===== config.mk =====
export PLATFORM = ihp-sg13g2
export DESIGN_NAME = reorder_buffer_flat
export DESIGN_NICKNAME = d
export VERILOG_FILES = /design/src/rtl/rob_if.sv /design/src/rtl/reorder_buffer.sv /design/src/flat_wrapper.sv
export SDC_FILE = /design/constraint.sdc
export NUM_CORES = 2
export LEC_CHECK = 0
export BUFFER_PORTS_ARGS = -buffer_cell sg13g2_buf_4
export CAP_MARGIN = 20
export CORE_MARGIN = 25
export CORE_UTILIZATION = 45
export CTS_CLUSTER_SIZE = 8
export DETAILED_ROUTE_END_ITERATION = 10
export PLACE_DENSITY = 0.74
export SLEW_MARGIN = 20
export SYNTH_ARGS = -nofsm -noshare
export SYNTH_HDL_FRONTEND = slang
export SYNTH_SLANG_ARGS = --single-unit

===== constraint.sdc =====
create_clock -name clk -period 1.75 [get_ports clk]
set_input_delay 0.35 -clock clk [delete_from_list [all_inputs] [get_ports clk]]
set_output_delay 0.35 -clock clk [all_outputs]
set_load 0.1 [all_outputs]

===== src/rtl/rob_if.sv =====
// Issue, result-broadcast and commit signals between the pipeline and the reorder buffer.
// Global enable and flush travel with the bus so one bundle describes a whole cycle of activity.
interface rob_if;
    logic        rdy;
    logic        rob_flush;
    logic        alloc_valid;
    logic [4:0]  alloc_rd;
    logic        alloc_is_branch_or_store;
    logic        alloc_is_store;
    logic [31:0] alloc_value;
    logic [3:0]  alloc_tag;
    logic        rob_full;
    logic        simple_ins_commit;
    logic [3:0]  simple_ins_rename;
    logic        cdb_valid;
    logic [3:0]  cdb_tag;
    logic [31:0] cdb_value;
    logic        register_update_flag;
    logic [4:0]  register_commit_dest;
    logic [31:0] register_commit_value;
    logic [3:0]  rename_of_commit_ins;
    logic        store_commit;
    logic [3:0]  store_commit_tag;

    modport master (
        output rdy, rob_flush, alloc_valid, alloc_rd, alloc_is_branch_or_store, alloc_is_store,
               alloc_value, simple_ins_commit, simple_ins_rename, cdb_valid, cdb_tag, cdb_value,
        input  alloc_tag, rob_full, register_update_flag, register_commit_dest,
               register_commit_value, rename_of_commit_ins, store_commit, store_commit_tag
    );

    modport slave (
        input  rdy, rob_flush, alloc_valid, alloc_rd, alloc_is_branch_or_store, alloc_is_store,
               alloc_value, simple_ins_commit, simple_ins_rename, cdb_valid, cdb_tag, cdb_value,
        output alloc_tag, rob_full, register_update_flag, register_commit_dest,
               register_commit_value, rename_of_commit_ins, store_commit, store_commit_tag
    );
endinterface


===== src/rtl/reorder_buffer.sv =====
// 16-entry in-order-commit reorder buffer with one commit per cycle and flush.
// Optional feature: define ROB_COMMIT_COUNT_EN to add the commit_count output.
module reorder_buffer #(
    parameter int ROB_DEPTH = 16
) (
    input  logic        clk,
    input  logic        rst_n,
`ifdef ROB_COMMIT_COUNT_EN
    output logic [31:0] commit_count,
`endif
    rob_if.slave        rob
);
    localparam logic [4:0] FULL = 5'(ROB_DEPTH);

    typedef struct packed {
        logic [4:0]  rd;
        logic        no_wb;
        logic        is_store;
        logic [31:0] value;
    } entry_t;

    logic [ROB_DEPTH-1:0] busy_q, busy_d, ready_q, ready_d;
    entry_t               data_q [ROB_DEPTH];
    entry_t               data_d [ROB_DEPTH];
    logic [3:0]           head_q, head_d, tail_q, tail_d;
    logic [4:0]           count_q, count_d;
    logic                 reg_update_q, reg_update_d, store_commit_q, store_commit_d;
    logic [4:0]           commit_dest_q, commit_dest_d;
    logic [31:0]          commit_value_q, commit_value_d;
    logic [3:0]           commit_tag_q, commit_tag_d, store_tag_q, store_tag_d;
    logic                 do_alloc, do_commit;
    entry_t               head_ent;
`ifdef ROB_COMMIT_COUNT_EN
    logic [31:0]          commit_count_q, commit_count_d;
`endif

    assign do_alloc  = rob.alloc_valid && (count_q < FULL);
    assign do_commit = busy_q[head_q] && ready_q[head_q];
    assign head_ent  = data_q[head_q];

    // NOTE: every always_comb output gets a default first so no path leaves it unassigned (no latches).
    always_comb begin
        busy_d         = busy_q;
        ready_d        = ready_q;
        data_d         = data_q;
        head_d         = head_q;
        tail_d         = tail_q;
        count_d        = count_q;
        reg_update_d   = reg_update_q;
        store_commit_d = store_commit_q;
        commit_dest_d  = commit_dest_q;
        commit_value_d = commit_value_q;
        commit_tag_d   = commit_tag_q;
        store_tag_d    = store_tag_q;
`ifdef ROB_COMMIT_COUNT_EN
        commit_count_d = commit_count_q;
`endif
        if (rob.rdy) begin
            reg_update_d   = 1'b0;
            store_commit_d = 1'b0;
            if (rob.rob_flush) begin
                busy_d  = '0;
                ready_d = '0;
                head_d  = '0;
                tail_d  = '0;
                count_d = '0;
            end else begin
                if (rob.simple_ins_commit)
                    ready_d[rob.simple_ins_rename] = 1'b1;
                if (rob.cdb_valid && busy_q[rob.cdb_tag]) begin
                    ready_d[rob.cdb_tag]      = 1'b1;
                    data_d[rob.cdb_tag].value = rob.cdb_value;
                end
                // Tail never equals a busy head while count<16, so alloc and commit touch different slots.
                if (do_alloc) begin
                    busy_d[tail_q]  = 1'b1;
                    ready_d[tail_q] = 1'b0;
                    data_d[tail_q]  = '{rd: rob.alloc_rd, no_wb: rob.alloc_is_branch_or_store,
                                        is_store: rob.alloc_is_store, value: rob.alloc_value};
                    tail_d          = tail_q + 4'd1;
                end
                if (do_commit) begin
                    busy_d[head_q]  = 1'b0;
                    ready_d[head_q] = 1'b0;
                    head_d          = head_q + 4'd1;
                    if (!head_ent.no_wb) begin
                        reg_update_d   = 1'b1;
                        commit_dest_d  = head_ent.rd;
                        commit_value_d = head_ent.value;
                        commit_tag_d   = head_q;
                    end else if (head_ent.is_store) begin
                        store_commit_d = 1'b1;
                        store_tag_d    = head_q;
                    end
`ifdef ROB_COMMIT_COUNT_EN
                    commit_count_d = commit_count_q + 32'd1;
`endif
                end
                count_d = count_q + {4'd0, do_alloc} - {4'd0, do_commit};
            end
        end
    end

    // NOTE: state flops use non-blocking assignments so every flop samples pre-edge values.
    always_ff @(posedge clk or negedge rst_n) begin
        if (!rst_n) begin
            busy_q         <= '0;
            ready_q        <= '0;
            head_q         <= '0;
            tail_q         <= '0;
            count_q        <= '0;
            reg_update_q   <= 1'b0;
            store_commit_q <= 1'b0;
            commit_dest_q  <= '0;
            commit_value_q <= '0;
            commit_tag_q   <= '0;
            store_tag_q    <= '0;
`ifdef ROB_COMMIT_COUNT_EN
            commit_count_q <= '0;
`endif
        end else begin
            busy_q         <= busy_d;
            ready_q        <= ready_d;
            head_q         <= head_d;
            tail_q         <= tail_d;
            count_q        <= count_d;
            reg_update_q   <= reg_update_d;
            store_commit_q <= store_commit_d;
            commit_dest_q  <= commit_dest_d;
            commit_value_q <= commit_value_d;
            commit_tag_q   <= commit_tag_d;
            store_tag_q    <= store_tag_d;
`ifdef ROB_COMMIT_COUNT_EN
            commit_count_q <= commit_count_d;
`endif
        end
    end

    // NOTE: the payload array has no reset; a slot is only read after busy marks it written.
    always_ff @(posedge clk) begin
        data_q <= data_d;
    end

    assign rob.alloc_tag             = tail_q;
    assign rob.rob_full              = (count_q == FULL);
    assign rob.register_update_flag  = reg_update_q;
    assign rob.register_commit_dest  = commit_dest_q;
    assign rob.register_commit_value = commit_value_q;
    assign rob.rename_of_commit_ins  = commit_tag_q;
    assign rob.store_commit          = store_commit_q;
    assign rob.store_commit_tag      = store_tag_q;
`ifdef ROB_COMMIT_COUNT_EN
    assign commit_count              = commit_count_q;
`endif
endmodule

===== src/flat_wrapper.sv =====
// flat-port wrapper written by rule: the top's interface ports become plain ports
module reorder_buffer_flat 
#(
    parameter int ROB_DEPTH = 16
)
  (clk, rst_n, rob_rdy, rob_rob_flush, rob_alloc_valid, rob_alloc_rd, rob_alloc_is_branch_or_store, rob_alloc_is_store, rob_alloc_value, rob_simple_ins_commit, rob_simple_ins_rename, rob_cdb_valid, rob_cdb_tag, rob_cdb_value, rob_alloc_tag, rob_rob_full, rob_register_update_flag, rob_register_commit_dest, rob_register_commit_value, rob_rename_of_commit_ins, rob_store_commit, rob_store_commit_tag);
  rob_if rob_i ();
  input  logic clk;
  input  logic rst_n;
  input wire logic [$bits(rob_i.rdy)-1:0] rob_rdy;
  input wire logic [$bits(rob_i.rob_flush)-1:0] rob_rob_flush;
  input wire logic [$bits(rob_i.alloc_valid)-1:0] rob_alloc_valid;
  input wire logic [$bits(rob_i.alloc_rd)-1:0] rob_alloc_rd;
  input wire logic [$bits(rob_i.alloc_is_branch_or_store)-1:0] rob_alloc_is_branch_or_store;
  input wire logic [$bits(rob_i.alloc_is_store)-1:0] rob_alloc_is_store;
  input wire logic [$bits(rob_i.alloc_value)-1:0] rob_alloc_value;
  input wire logic [$bits(rob_i.simple_ins_commit)-1:0] rob_simple_ins_commit;
  input wire logic [$bits(rob_i.simple_ins_rename)-1:0] rob_simple_ins_rename;
  input wire logic [$bits(rob_i.cdb_valid)-1:0] rob_cdb_valid;
  input wire logic [$bits(rob_i.cdb_tag)-1:0] rob_cdb_tag;
  input wire logic [$bits(rob_i.cdb_value)-1:0] rob_cdb_value;
  output wire logic [$bits(rob_i.alloc_tag)-1:0] rob_alloc_tag;
  output wire logic [$bits(rob_i.rob_full)-1:0] rob_rob_full;
  output wire logic [$bits(rob_i.register_update_flag)-1:0] rob_register_update_flag;
  output wire logic [$bits(rob_i.register_commit_dest)-1:0] rob_register_commit_dest;
  output wire logic [$bits(rob_i.register_commit_value)-1:0] rob_register_commit_value;
  output wire logic [$bits(rob_i.rename_of_commit_ins)-1:0] rob_rename_of_commit_ins;
  output wire logic [$bits(rob_i.store_commit)-1:0] rob_store_commit;
  output wire logic [$bits(rob_i.store_commit_tag)-1:0] rob_store_commit_tag;
  assign rob_i.rdy = rob_rdy;
  assign rob_i.rob_flush = rob_rob_flush;
  assign rob_i.alloc_valid = rob_alloc_valid;
  assign rob_i.alloc_rd = rob_alloc_rd;
  assign rob_i.alloc_is_branch_or_store = rob_alloc_is_branch_or_store;
  assign rob_i.alloc_is_store = rob_alloc_is_store;
  assign rob_i.alloc_value = rob_alloc_value;
  assign rob_i.simple_ins_commit = rob_simple_ins_commit;
  assign rob_i.simple_ins_rename = rob_simple_ins_rename;
  assign rob_i.cdb_valid = rob_cdb_valid;
  assign rob_i.cdb_tag = rob_cdb_tag;
  assign rob_i.cdb_value = rob_cdb_value;
  assign rob_alloc_tag = rob_i.alloc_tag;
  assign rob_rob_full = rob_i.rob_full;
  assign rob_register_update_flag = rob_i.register_update_flag;
  assign rob_register_commit_dest = rob_i.register_commit_dest;
  assign rob_register_commit_value = rob_i.register_commit_value;
  assign rob_rename_of_commit_ins = rob_i.rename_of_commit_ins;
  assign rob_store_commit = rob_i.store_commit;
  assign rob_store_commit_tag = rob_i.store_commit_tag;
  reorder_buffer #(.ROB_DEPTH(ROB_DEPTH)) u_core (.clk(clk), .rst_n(rst_n), .rob(rob_i));
endmodule

===== ihp-sg13g2_excerpts/config.mk =====
# Excerpt of ihp-sg13g2/config.mk
# The design's config.mk overrides what is set with ?=.
export DONT_USE_CELLS += \
sg13g2_lgcp_1 \
sg13g2_sighold \
sg13g2_slgcp_1 \
sg13g2_dfrbp_2
export IO_PLACER_V ?= Metal2
export IO_PLACER_H ?= Metal3
export CORE_MARGIN ?= 17.5
export PLACE_DENSITY ?= 0.65
export MIN_ROUTING_LAYER    ?= Metal2
export MAX_ROUTING_LAYER    ?= Metal5

===== ihp-sg13g2_excerpts/tech.lef =====
# Excerpt of ihp-sg13g2/lef/sg13g2_tech.lef
LAYER Metal2
  TYPE ROUTING ;
  DIRECTION VERTICAL ;
  PITCH 0.48 ;
  WIDTH 0.20 ;
END Metal2
LAYER Metal3
  TYPE ROUTING ;
  DIRECTION HORIZONTAL ;
  PITCH 0.42 ;
  WIDTH 0.20 ;
END Metal3
LAYER Metal4
  TYPE ROUTING ;
  DIRECTION VERTICAL ;
  PITCH 0.48 ;
  WIDTH 0.20 ;
END Metal4
LAYER Metal5
  TYPE ROUTING ;
  DIRECTION HORIZONTAL ;
  PITCH 0.42 ;
  WIDTH 0.20 ;
END Metal5
# Excerpt of ihp-sg13g2/lef/sg13g2_stdcell.lef
SITE CoreSite
  CLASS CORE ;
  SIZE 0.48 BY 3.78 ;
END CoreSite

===== ihp-sg13g2_excerpts/setRC.tcl =====
# Excerpt of ihp-sg13g2/setRC.tcl
# Resistance in kohm and capacitance in pF, per um of wire. Final timing uses extracted values instead.
set_layer_rc -layer Metal2 -resistance 2.53519E-03 -capacitance 1.69121E-04
set_layer_rc -layer Metal3 -resistance 1.54329E-03 -capacitance 1.82832E-04
set_layer_rc -layer Metal4 -resistance 6.31424E-04 -capacitance 1.66454E-04
set_layer_rc -layer Metal5 -resistance 6.84051E-04 -capacitance 8.57431E-05
set_wire_rc -signal -resistance 2.07259E-03 -capacitance 1.73072E-04
set_wire_rc -clock -resistance 2.48603E-03 -capacitance 1.44812E-04

===== ihp-sg13g2_excerpts/cells.lib =====
/* Parts of the Liberty data used for synthesis and timing (excerpt, values as in the source). It
   holds, for a selection of cell families, the type with the most total area after synthesis. Some
   cells of the worst setup path after layout are included. Some of that path's arcs have their
   delay table, in full. Of an arc's conditions, only those that set its delay on the path are kept.
   The other tables are samples, cut to their first index points. Other cells, attributes and tables
   are omitted. */
/* ihp-sg13g2/lib/sg13g2_stdcell_typ_1p20V_25C.lib */
library (sg13g2_stdcell_typ_1p20V_25C) {
  delay_model : table_lookup;
  capacitive_load_unit (1,pf);
  leakage_power_unit : "1pW";
  time_unit : "1ns";
  voltage_unit : "1V";
  nom_temperature : 25;
  nom_voltage : 1.2;
  operating_conditions (sg13g2_stdcell_typ_1p20V_25C) {
    process : 1;
    temperature : 25;
    voltage : 1.2;
  }
  lu_table_template (TIMING_DELAY_7x7ds1) {
    variable_1 : input_net_transition;
    variable_2 : total_output_net_capacitance;
  }
  power_lut_template (passive_POWER_7x1ds1) {
    variable_1 : input_transition_time;
  }
  cell (sg13g2_a22oi_1) {
    area : 10.8486;
    cell_leakage_power : 138.865;
    pin (Y) {
      direction : "output";
      function : "!((A1*A2)+(B1*B2))";
      max_capacitance : 0.3;
    }
    pin (A1) {
      direction : "input";
      capacitance : 0.00310361;
    }
    pin (A2) {
      direction : "input";
      capacitance : 0.00309569;
    }
    pin (B1) {
      direction : "input";
      capacitance : 0.00303787;
    }
    pin (B2) {
      direction : "input";
      capacitance : 0.00301539;
    }
  }
  cell (sg13g2_dfrbpq_1) {
    area : 48.9888;
    cell_leakage_power : 510.516;
    pin (Q) {
      direction : "output";
      function : "IQ";
      max_capacitance : 0.3;
      timing () {
        related_pin : "CLK";
        timing_sense : non_unate;
        timing_type : rising_edge;
        cell_rise (TIMING_DELAY_7x7ds1) {
          index_1 ("0.0186, 0.0966, 0.174, 0.3294, 0.6408, 1.263, 2.5074");
          index_2 ("0.001, 0.0234, 0.039, 0.0648, 0.108, 0.18, 0.3");
          values ( \
            "0.156312, 0.221556, 0.264872, 0.336742, 0.456284, 0.655461, 0.98727", \
            "0.193883, 0.259702, 0.303134, 0.374646, 0.494267, 0.693571, 1.02603", \
            "0.219552, 0.28525, 0.328671, 0.400172, 0.519756, 0.718981, 1.05283", \
            "0.258003, 0.323679, 0.367198, 0.438686, 0.558207, 0.75734, 1.0894", \
            "0.313349, 0.378983, 0.422406, 0.494019, 0.613563, 0.812697, 1.14462", \
            "0.389671, 0.455303, 0.498808, 0.570266, 0.689911, 0.889149, 1.22102", \
            "0.492522, 0.55849, 0.601935, 0.673454, 0.793027, 0.992345, 1.32417" \
          );
        }
      }
    }
    pin (CLK) {
      direction : "input";
      capacitance : 0.00276968;
      internal_power () {
        rise_power (passive_POWER_7x1ds1) {
          index_1 ("0.0186, 0.0966");
          values ( \
            "0.0110468, 0.0106605" \
          );
        }
      }
    }
    pin (D) {
      direction : "input";
      capacitance : 0.00141962;
    }
    pin (RESET_B) {
      direction : "input";
      capacitance : 0.00508666;
    }
    ff (IQ,IQN) {
      clear : "RESET_B'";
      clocked_on : "CLK";
      next_state : "D";
    }
  }
  cell (sg13g2_mux4_1) {
    area : 38.1024;
    cell_leakage_power : 464.975;
    pin (X) {
      direction : "output";
      function : "(A0*(!S0*!S1))+(A1*(S0*!S1))+(A2*(!S0*S1))+(A3*(S0*S1))";
      max_capacitance : 0.3;
      timing () {
        related_pin : "S0";
        timing_sense : negative_unate;
        timing_type : combinational;
        when : "(A2 * !A3 * S1)";
        cell_fall (TIMING_DELAY_7x7ds1) {
          index_1 ("0.0186, 0.0966, 0.174, 0.3294, 0.6408, 1.263, 2.5074");
          index_2 ("0.001, 0.0234, 0.039, 0.0648, 0.108, 0.18, 0.3");
          values ( \
            "0.194835, 0.275779, 0.316005, 0.376246, 0.473544, 0.633285, 0.898353", \
            "0.234428, 0.315231, 0.355565, 0.416041, 0.513167, 0.672991, 0.938279", \
            "0.259685, 0.3404, 0.380296, 0.440952, 0.538142, 0.697789, 0.963171", \
            "0.296848, 0.377372, 0.417106, 0.477745, 0.574825, 0.734406, 0.999884", \
            "0.352369, 0.433161, 0.472763, 0.533236, 0.630368, 0.789764, 1.05485", \
            "0.432988, 0.514317, 0.554269, 0.61458, 0.711835, 0.871289, 1.13639", \
            "0.545097, 0.628162, 0.66899, 0.729649, 0.827378, 0.987331, 1.25271" \
          );
        }
      }
    }
    pin (A0) {
      direction : "input";
      capacitance : 0.0027824;
    }
    pin (A1) {
      direction : "input";
      capacitance : 0.00275974;
    }
    pin (A2) {
      direction : "input";
      capacitance : 0.00278105;
    }
    pin (A3) {
      direction : "input";
      capacitance : 0.00284281;
    }
    pin (S0) {
      direction : "input";
      capacitance : 0.00824878;
    }
    pin (S1) {
      direction : "input";
      capacitance : 0.00501805;
    }
  }
  cell (sg13g2_nand2_1) {
    area : 7.2576;
    cell_leakage_power : 81.2456;
    pin (Y) {
      direction : "output";
      function : "!(A*B)";
      max_capacitance : 0.3;
    }
    pin (A) {
      direction : "input";
      capacitance : 0.00288593;
    }
    pin (B) {
      direction : "input";
      capacitance : 0.00297812;
    }
  }
  cell (sg13g2_o21ai_1) {
    area : 9.072;
    cell_leakage_power : 126.64;
    pin (Y) {
      direction : "output";
      function : "!((A1+A2)*B1)";
      max_capacitance : 0.3;
    }
    pin (A1) {
      direction : "input";
      capacitance : 0.00337155;
    }
    pin (A2) {
      direction : "input";
      capacitance : 0.0033406;
    }
    pin (B1) {
      direction : "input";
      capacitance : 0.00320963;
    }
  }
}

# [Use of the excerpt's cells after synthesis]
[synth_cells_by_type] cell="dfrbpq_1" n=716 total_area_um2=35076.0
[synth_cells_by_type] cell="mux4_1" n=205 total_area_um2=7811.0
[synth_cells_by_type] cell="o21ai_1" n=548 total_area_um2=4971.5
[synth_cells_by_type] cell="a22oi_1" n=268 total_area_um2=2907.4
[synth_cells_by_type] cell="nand2_1" n=331 total_area_um2=2402.3
[synth_cells_by_type] cell="types not in the excerpt (32)" n=1776 total_area_um2=17877.3
[synth_cells_by_type] cell="total" n=3844 total_area_um2=71045.4

# [Slew, load and delay along the final worst setup path]
# Extracted parasitics: loads include the wires, and delays are computed at the effective capacitance, not at the whole load.
[layout_path_start] kind="reg2reg" launch_clock_arrival_ns=0.3452
[layout_path_arcs] cell="dfrbpq_1" pins="CLK->Q" edges="rise->rise" wire_delay_in_ns=0.0000 in_slew_ns=0.0242 fanout=3 load_cap_pF=0.0228 cell_delay_ns=0.2223
[layout_path_arcs] cell="buf_4" pins="A->X" edges="rise->rise" wire_delay_in_ns=0.0003 in_slew_ns=0.0990 fanout=6 load_cap_pF=0.0600 cell_delay_ns=0.1617
[layout_path_arcs] cell="buf_4" pins="A->X" edges="rise->rise" wire_delay_in_ns=0.0015 in_slew_ns=0.0759 fanout=6 load_cap_pF=0.0877 cell_delay_ns=0.1704
[layout_path_arcs] cell="buf_8" pins="A->X" edges="rise->rise" wire_delay_in_ns=0.0033 in_slew_ns=0.1032 fanout=8 load_cap_pF=0.0949 cell_delay_ns=0.1324
[layout_path_arcs] cell="buf_1" pins="A->X" edges="rise->rise" wire_delay_in_ns=0.0011 in_slew_ns=0.0607 fanout=3 load_cap_pF=0.0426 cell_delay_ns=0.1868
[layout_path_arcs] cell="mux4_1" pins="S0->X" edges="rise->fall" wire_delay_in_ns=0.0008 in_slew_ns=0.1784 fanout=1 load_cap_pF=0.0126 cell_delay_ns=0.3022
[layout_path_arcs] cell="mux4_1" pins="A1->X" edges="fall->fall" wire_delay_in_ns=0.0003 in_slew_ns=0.0684 fanout=1 load_cap_pF=0.0190 cell_delay_ns=0.2449
[layout_path_arcs] cell="mux2_1" pins="A0->X" edges="fall->fall" wire_delay_in_ns=0.0005 in_slew_ns=0.0907 fanout=1 load_cap_pF=0.0029 cell_delay_ns=0.1327
[layout_capture] t_arrival_ns=1.9063 t_required_ns=1.9849 setup_slack_ns=0.0787

==> impl_summary.log <==
INFO  metric insertion_delay = 0.36 ns
INFO  metric horiz_die_dim = ~450 um
INFO  metric well_tap_count = 0
INFO  metric slew_violations = 0
INFO  metric metal3_demand_to_capacity_share_in_global_routing = 18.5%
INFO  metric fmax = approximately 600 MHz
INFO  metric final_design_area_no_fill = 84,900 um2
INFO  metric layout_worst_path_cycle_share = 95.5%
INFO  metric clk_pin_slew = ~0.020 ns
INFO  metric synth_most_common_cell = dfrbpq_1
INFO  metric placement.cell_area = 79,700 um2
INFO  metric worst_slew_pin_slew = 0.375 ns
INFO  metric drt_first_iter_violations = 2,953
INFO  metric dieArea = 200,000 um2
INFO  metric dp_hpwl = 139,000 um
INFO  metric arrival = 1.91 ns
INFO  metric timing.hold.ws = about 0.19 ns
INFO  metric cp-start-kind = flip-flop
INFO  metric leading_post_synthesis_cells_by_instance_count = dfrbpq_1 (716), o21ai_1 (548), nand2_1 (331)
INFO  metric grt-busiest-layer = Metal2
INFO  metric cts-root-to-sink-buffers = 3
INFO  metric buffer_ports.inserted = 137
INFO  metric die-height = 447 um
INFO  metric finalSetupViolCount = 0
INFO  metric drv_fanout = 1
INFO  metric tritoncts = built
INFO  metric syn_to_final_growth = 19.4%
INFO  metric maxSlewHeadroom = 85.1%
INFO  metric synth_ff_type = dfrbpq_1
INFO  metric first_global_vias = around 33,000
INFO  metric detailroute.wirelength.metal3 = 81,800 um
INFO  metric critPathSlowestCell = mux4_1
INFO  metric worst-path-max-fanout = 8
INFO  metric failed_checks = max-fanout violations
INFO  metric wire_length_of_the_first_global_routing_pass = 263,000 um
INFO  metric cp_cell_sequence = buf_4 > buf_4 > buf_8 > buf_1 > mux4_1 > mux4_1 > mux2_1
INFO  metric ys_ff_latch = ~720
INFO  metric library_cells_used_by_synthesis = 37
INFO  metric synth-warning-count = 1
INFO  metric finalWorstPathRequiredPeriod = 1.67 ns
INFO  metric netlist_top_cells_area = dfrbpq_1 (49%), mux4_1 (11%), o21ai_1 (7.0%)
INFO  metric count_of_fill_cells_added_during_filler_insertion = 8,194
INFO  metric drt_pre_antenna_iters = 5
INFO  metric vias = around 33,000
INFO  metric cts_sinks = 716
INFO  metric pwr_density_cell = around 590 nW/um2
INFO  metric worst-setup-path-type = flip-flop to flip-flop
INFO  metric h_tree_levels = 4
INFO  metric groute.layer.metal4.usage = 0.797%
INFO  metric routability_cong = 0.506
INFO  metric hold_viol_final = 0
INFO  metric syn_avg_cell_area = 18.5 um2
INFO  metric antenna_found_initial = 0
INFO  metric wirelength_metal2 = around 86,000 um
INFO  metric final.setup_skew = 0.0119 ns
INFO  metric detail_route.wirelength = around 180,000 um
INFO  metric endpoint_kind = flip-flop
INFO  metric cts_root_buffer = buf_16
INFO  metric grt_start_max_net_pins = 17
INFO  metric final_layout_size_suffix_gt1_share = 12.2%
INFO  metric route.detailed.drc = 0
INFO  metric syn_area = 71,100 um2
INFO  metric dr_wl_metal4 = around 13,000 um
INFO  metric layout.nets = 4,981
INFO  metric track_usage = 11.3%
INFO  metric max_cap_violations = 0
INFO  metric route.antenna.remaining_nets = 0
INFO  metric cells_after_synth = 3,844
INFO  metric start_util = a little under half
INFO  metric worst-endpoint-required = approximately 2 ns
INFO  metric num_rows = 104
INFO  metric synth_top_area_cell = dfrbpq_1
INFO  metric route.detailed.wl_per_inst = 37.0 um
INFO  metric use_metal2 = 26.9%
INFO  metric static-leakage-power = 5030 nW
INFO  metric viasPerCell = 6.81
INFO  metric status = finished, violations left
INFO  metric cpPeakStageDelay = 0.30 ns
INFO  metric synth.top_cell.area_share = 49.4%
INFO  metric grt_overflow_total = 0
INFO  metric synth-seq-area-share = 49.4%
INFO  metric worst_hold_class = primary input to flip-flop
INFO  metric numCtsBuffers = 107
INFO  metric grt_setup_unrepaired = true
INFO  metric coreArea = 156,000 um2
INFO  metric num_io_pins = 138
INFO  metric antennaDiodeCount = 0
INFO  metric vdd.ir_drop.worst = 21.5 mV
==> stage by stage <==
step / util [%] / instances / setup slack [ns] / power [mW] / TNS, ns
final: 54.4 / 4900 / 0.0787 / 50.3 / 0
after global routing: 54.4 / 4900 / -0.0148 / 51.6 / -0.0148
after CTS: 54.4 / 4900 / 0.0266 / 50.1 / 0
after detailed placement: 51.1 / 4784 / -0.229 / 35.8 / -5.60
after global placement: 51.1 / 4784 / -0.197 / 35.6 / -4.72
after floorplan: - / 4467 / 0.161 / 33.5 / 0
==> cell families after synthesis <==
logic type             share of synthesized area, %
XOR/XNOR                                     0.0409
other                                        0.0102
AND/OR/NAND/NOR                                11.7
buffers and inverters                          8.38
multiplexers                                   15.1
flip-flops                                     49.4
AO/OA/AOI/OAI                                  15.4
==> cell type report <==
cell class | instances | area, um2 | area share, %
sequential | 716 | 35100 | 41.3
multi-input combinational | 2543 | 30000 | 35.4
timing repair buffer | 870 | 9920 | 11.7
clock buffer | 113 | 5130 | 6.04
tie | 624 | 4530 | 5.34
inverter | 33 | 187 | 0.220
clock inverter | 1 | 10.9 | 0.0128
==> state kept, by name (all words and copies together), names as in the netlist <==
register	count
u_core.rob.store_commit_tag	4
u_core.data_q	624
u_core.count_q	5
u_core.rob.register_update_flag	1
u_core.rob.rename_of_commit_ins	4
u_core.busy_q	16
u_core.rob.register_commit_dest	5
u_core.rob.register_commit_value	32
u_core.ready_q	16
u_core.rob.alloc_tag	4
u_core.head_q	4
u_core.rob.store_commit	1
==> where the power goes <==
part	internal, mW	switching, mW
Combinational	4.19	3.87
Sequential	26.6	1.19
Clock	9.37	5.08
Total	40.1	10.1
==> timing repair <==
| action | 4_1_cts | 5_1_grt |
|---|---|---|
| gates resized for setup | 0 | 8 |
| setup buffers | 2 | 0 |
| hold buffers | 0 | 0 |
| endpoints found under the hold margin | 0 | 0 |
| pin swaps | 1 | 0 |
| setup endpoints to repair | 2 | 32 |
==> final timing paths <==
check | startpoint | to | slack [ns] | cells after the start
max in group asynchronous | rst_n | u_core.ready_q[0]$_DFFE_PN0P_ | 0.94 | 3
min in group asynchronous | rst_n | u_core.busy_q[6]$_DFFE_PN0P_ | 0.40 | 2
worst min register to register | u_core.data_q[45]$_DFFE_PP_ | u_core.data_q[45]$_DFFE_PP_ | 0.28 | 2
worst min-delay path | rob_alloc_value[20] | u_core.data_q[605]$_DFFE_PP_ | 0.19 | 3
worst max register to register | u_core.head_q[0]$_DFFE_PN0P_ | u_core.rob.register_commit_value[26]$_DFFE_PN0P_ | 0.08 | 7
worst max-delay path | u_core.head_q[0]$_DFFE_PN0P_ | u_core.rob.register_commit_value[26]$_DFFE_PN0P_ | 0.08 | 7
==> worst max-delay path: cells and delay by family, from the launching register on <==
family	cells	cell delay (ns)
mux	3	0.67
buf+inv	4	0.65
flops	1	0.22
==> cells in the final DEF (no fill, tap or decap), types with 4 or more instances in the layout <==
cell	n
a22oi_1	268
tiehi	624
buf_1	394
a21o_1	7
or2_1	160
o21ai_1	548
inv_1	31
nand2b_1	106
dfrbpq_1	716
nand2_2	4
nor3_1	22
nand4_1	9
nand3b_1	4
nand3_1	26
nor2b_1	15
buf_2	144
and2_1	45
a221oi_1	10
nand2_1	331
a21oi_1	312
nor4_1	4
mux4_1	205
buf_4	234
buf_16	115
mux2_1	162
buf_8	96
nor2_1	293
==> metal layers <==
metal	vias to the layer above	part of all wire, %
Metal2	15807	47
Metal4	46	7.4
Metal3	1702	45
Metal1	15803	-
Metal5	-	0.17
No activity file was read; power rests on OpenSTA's default activity.
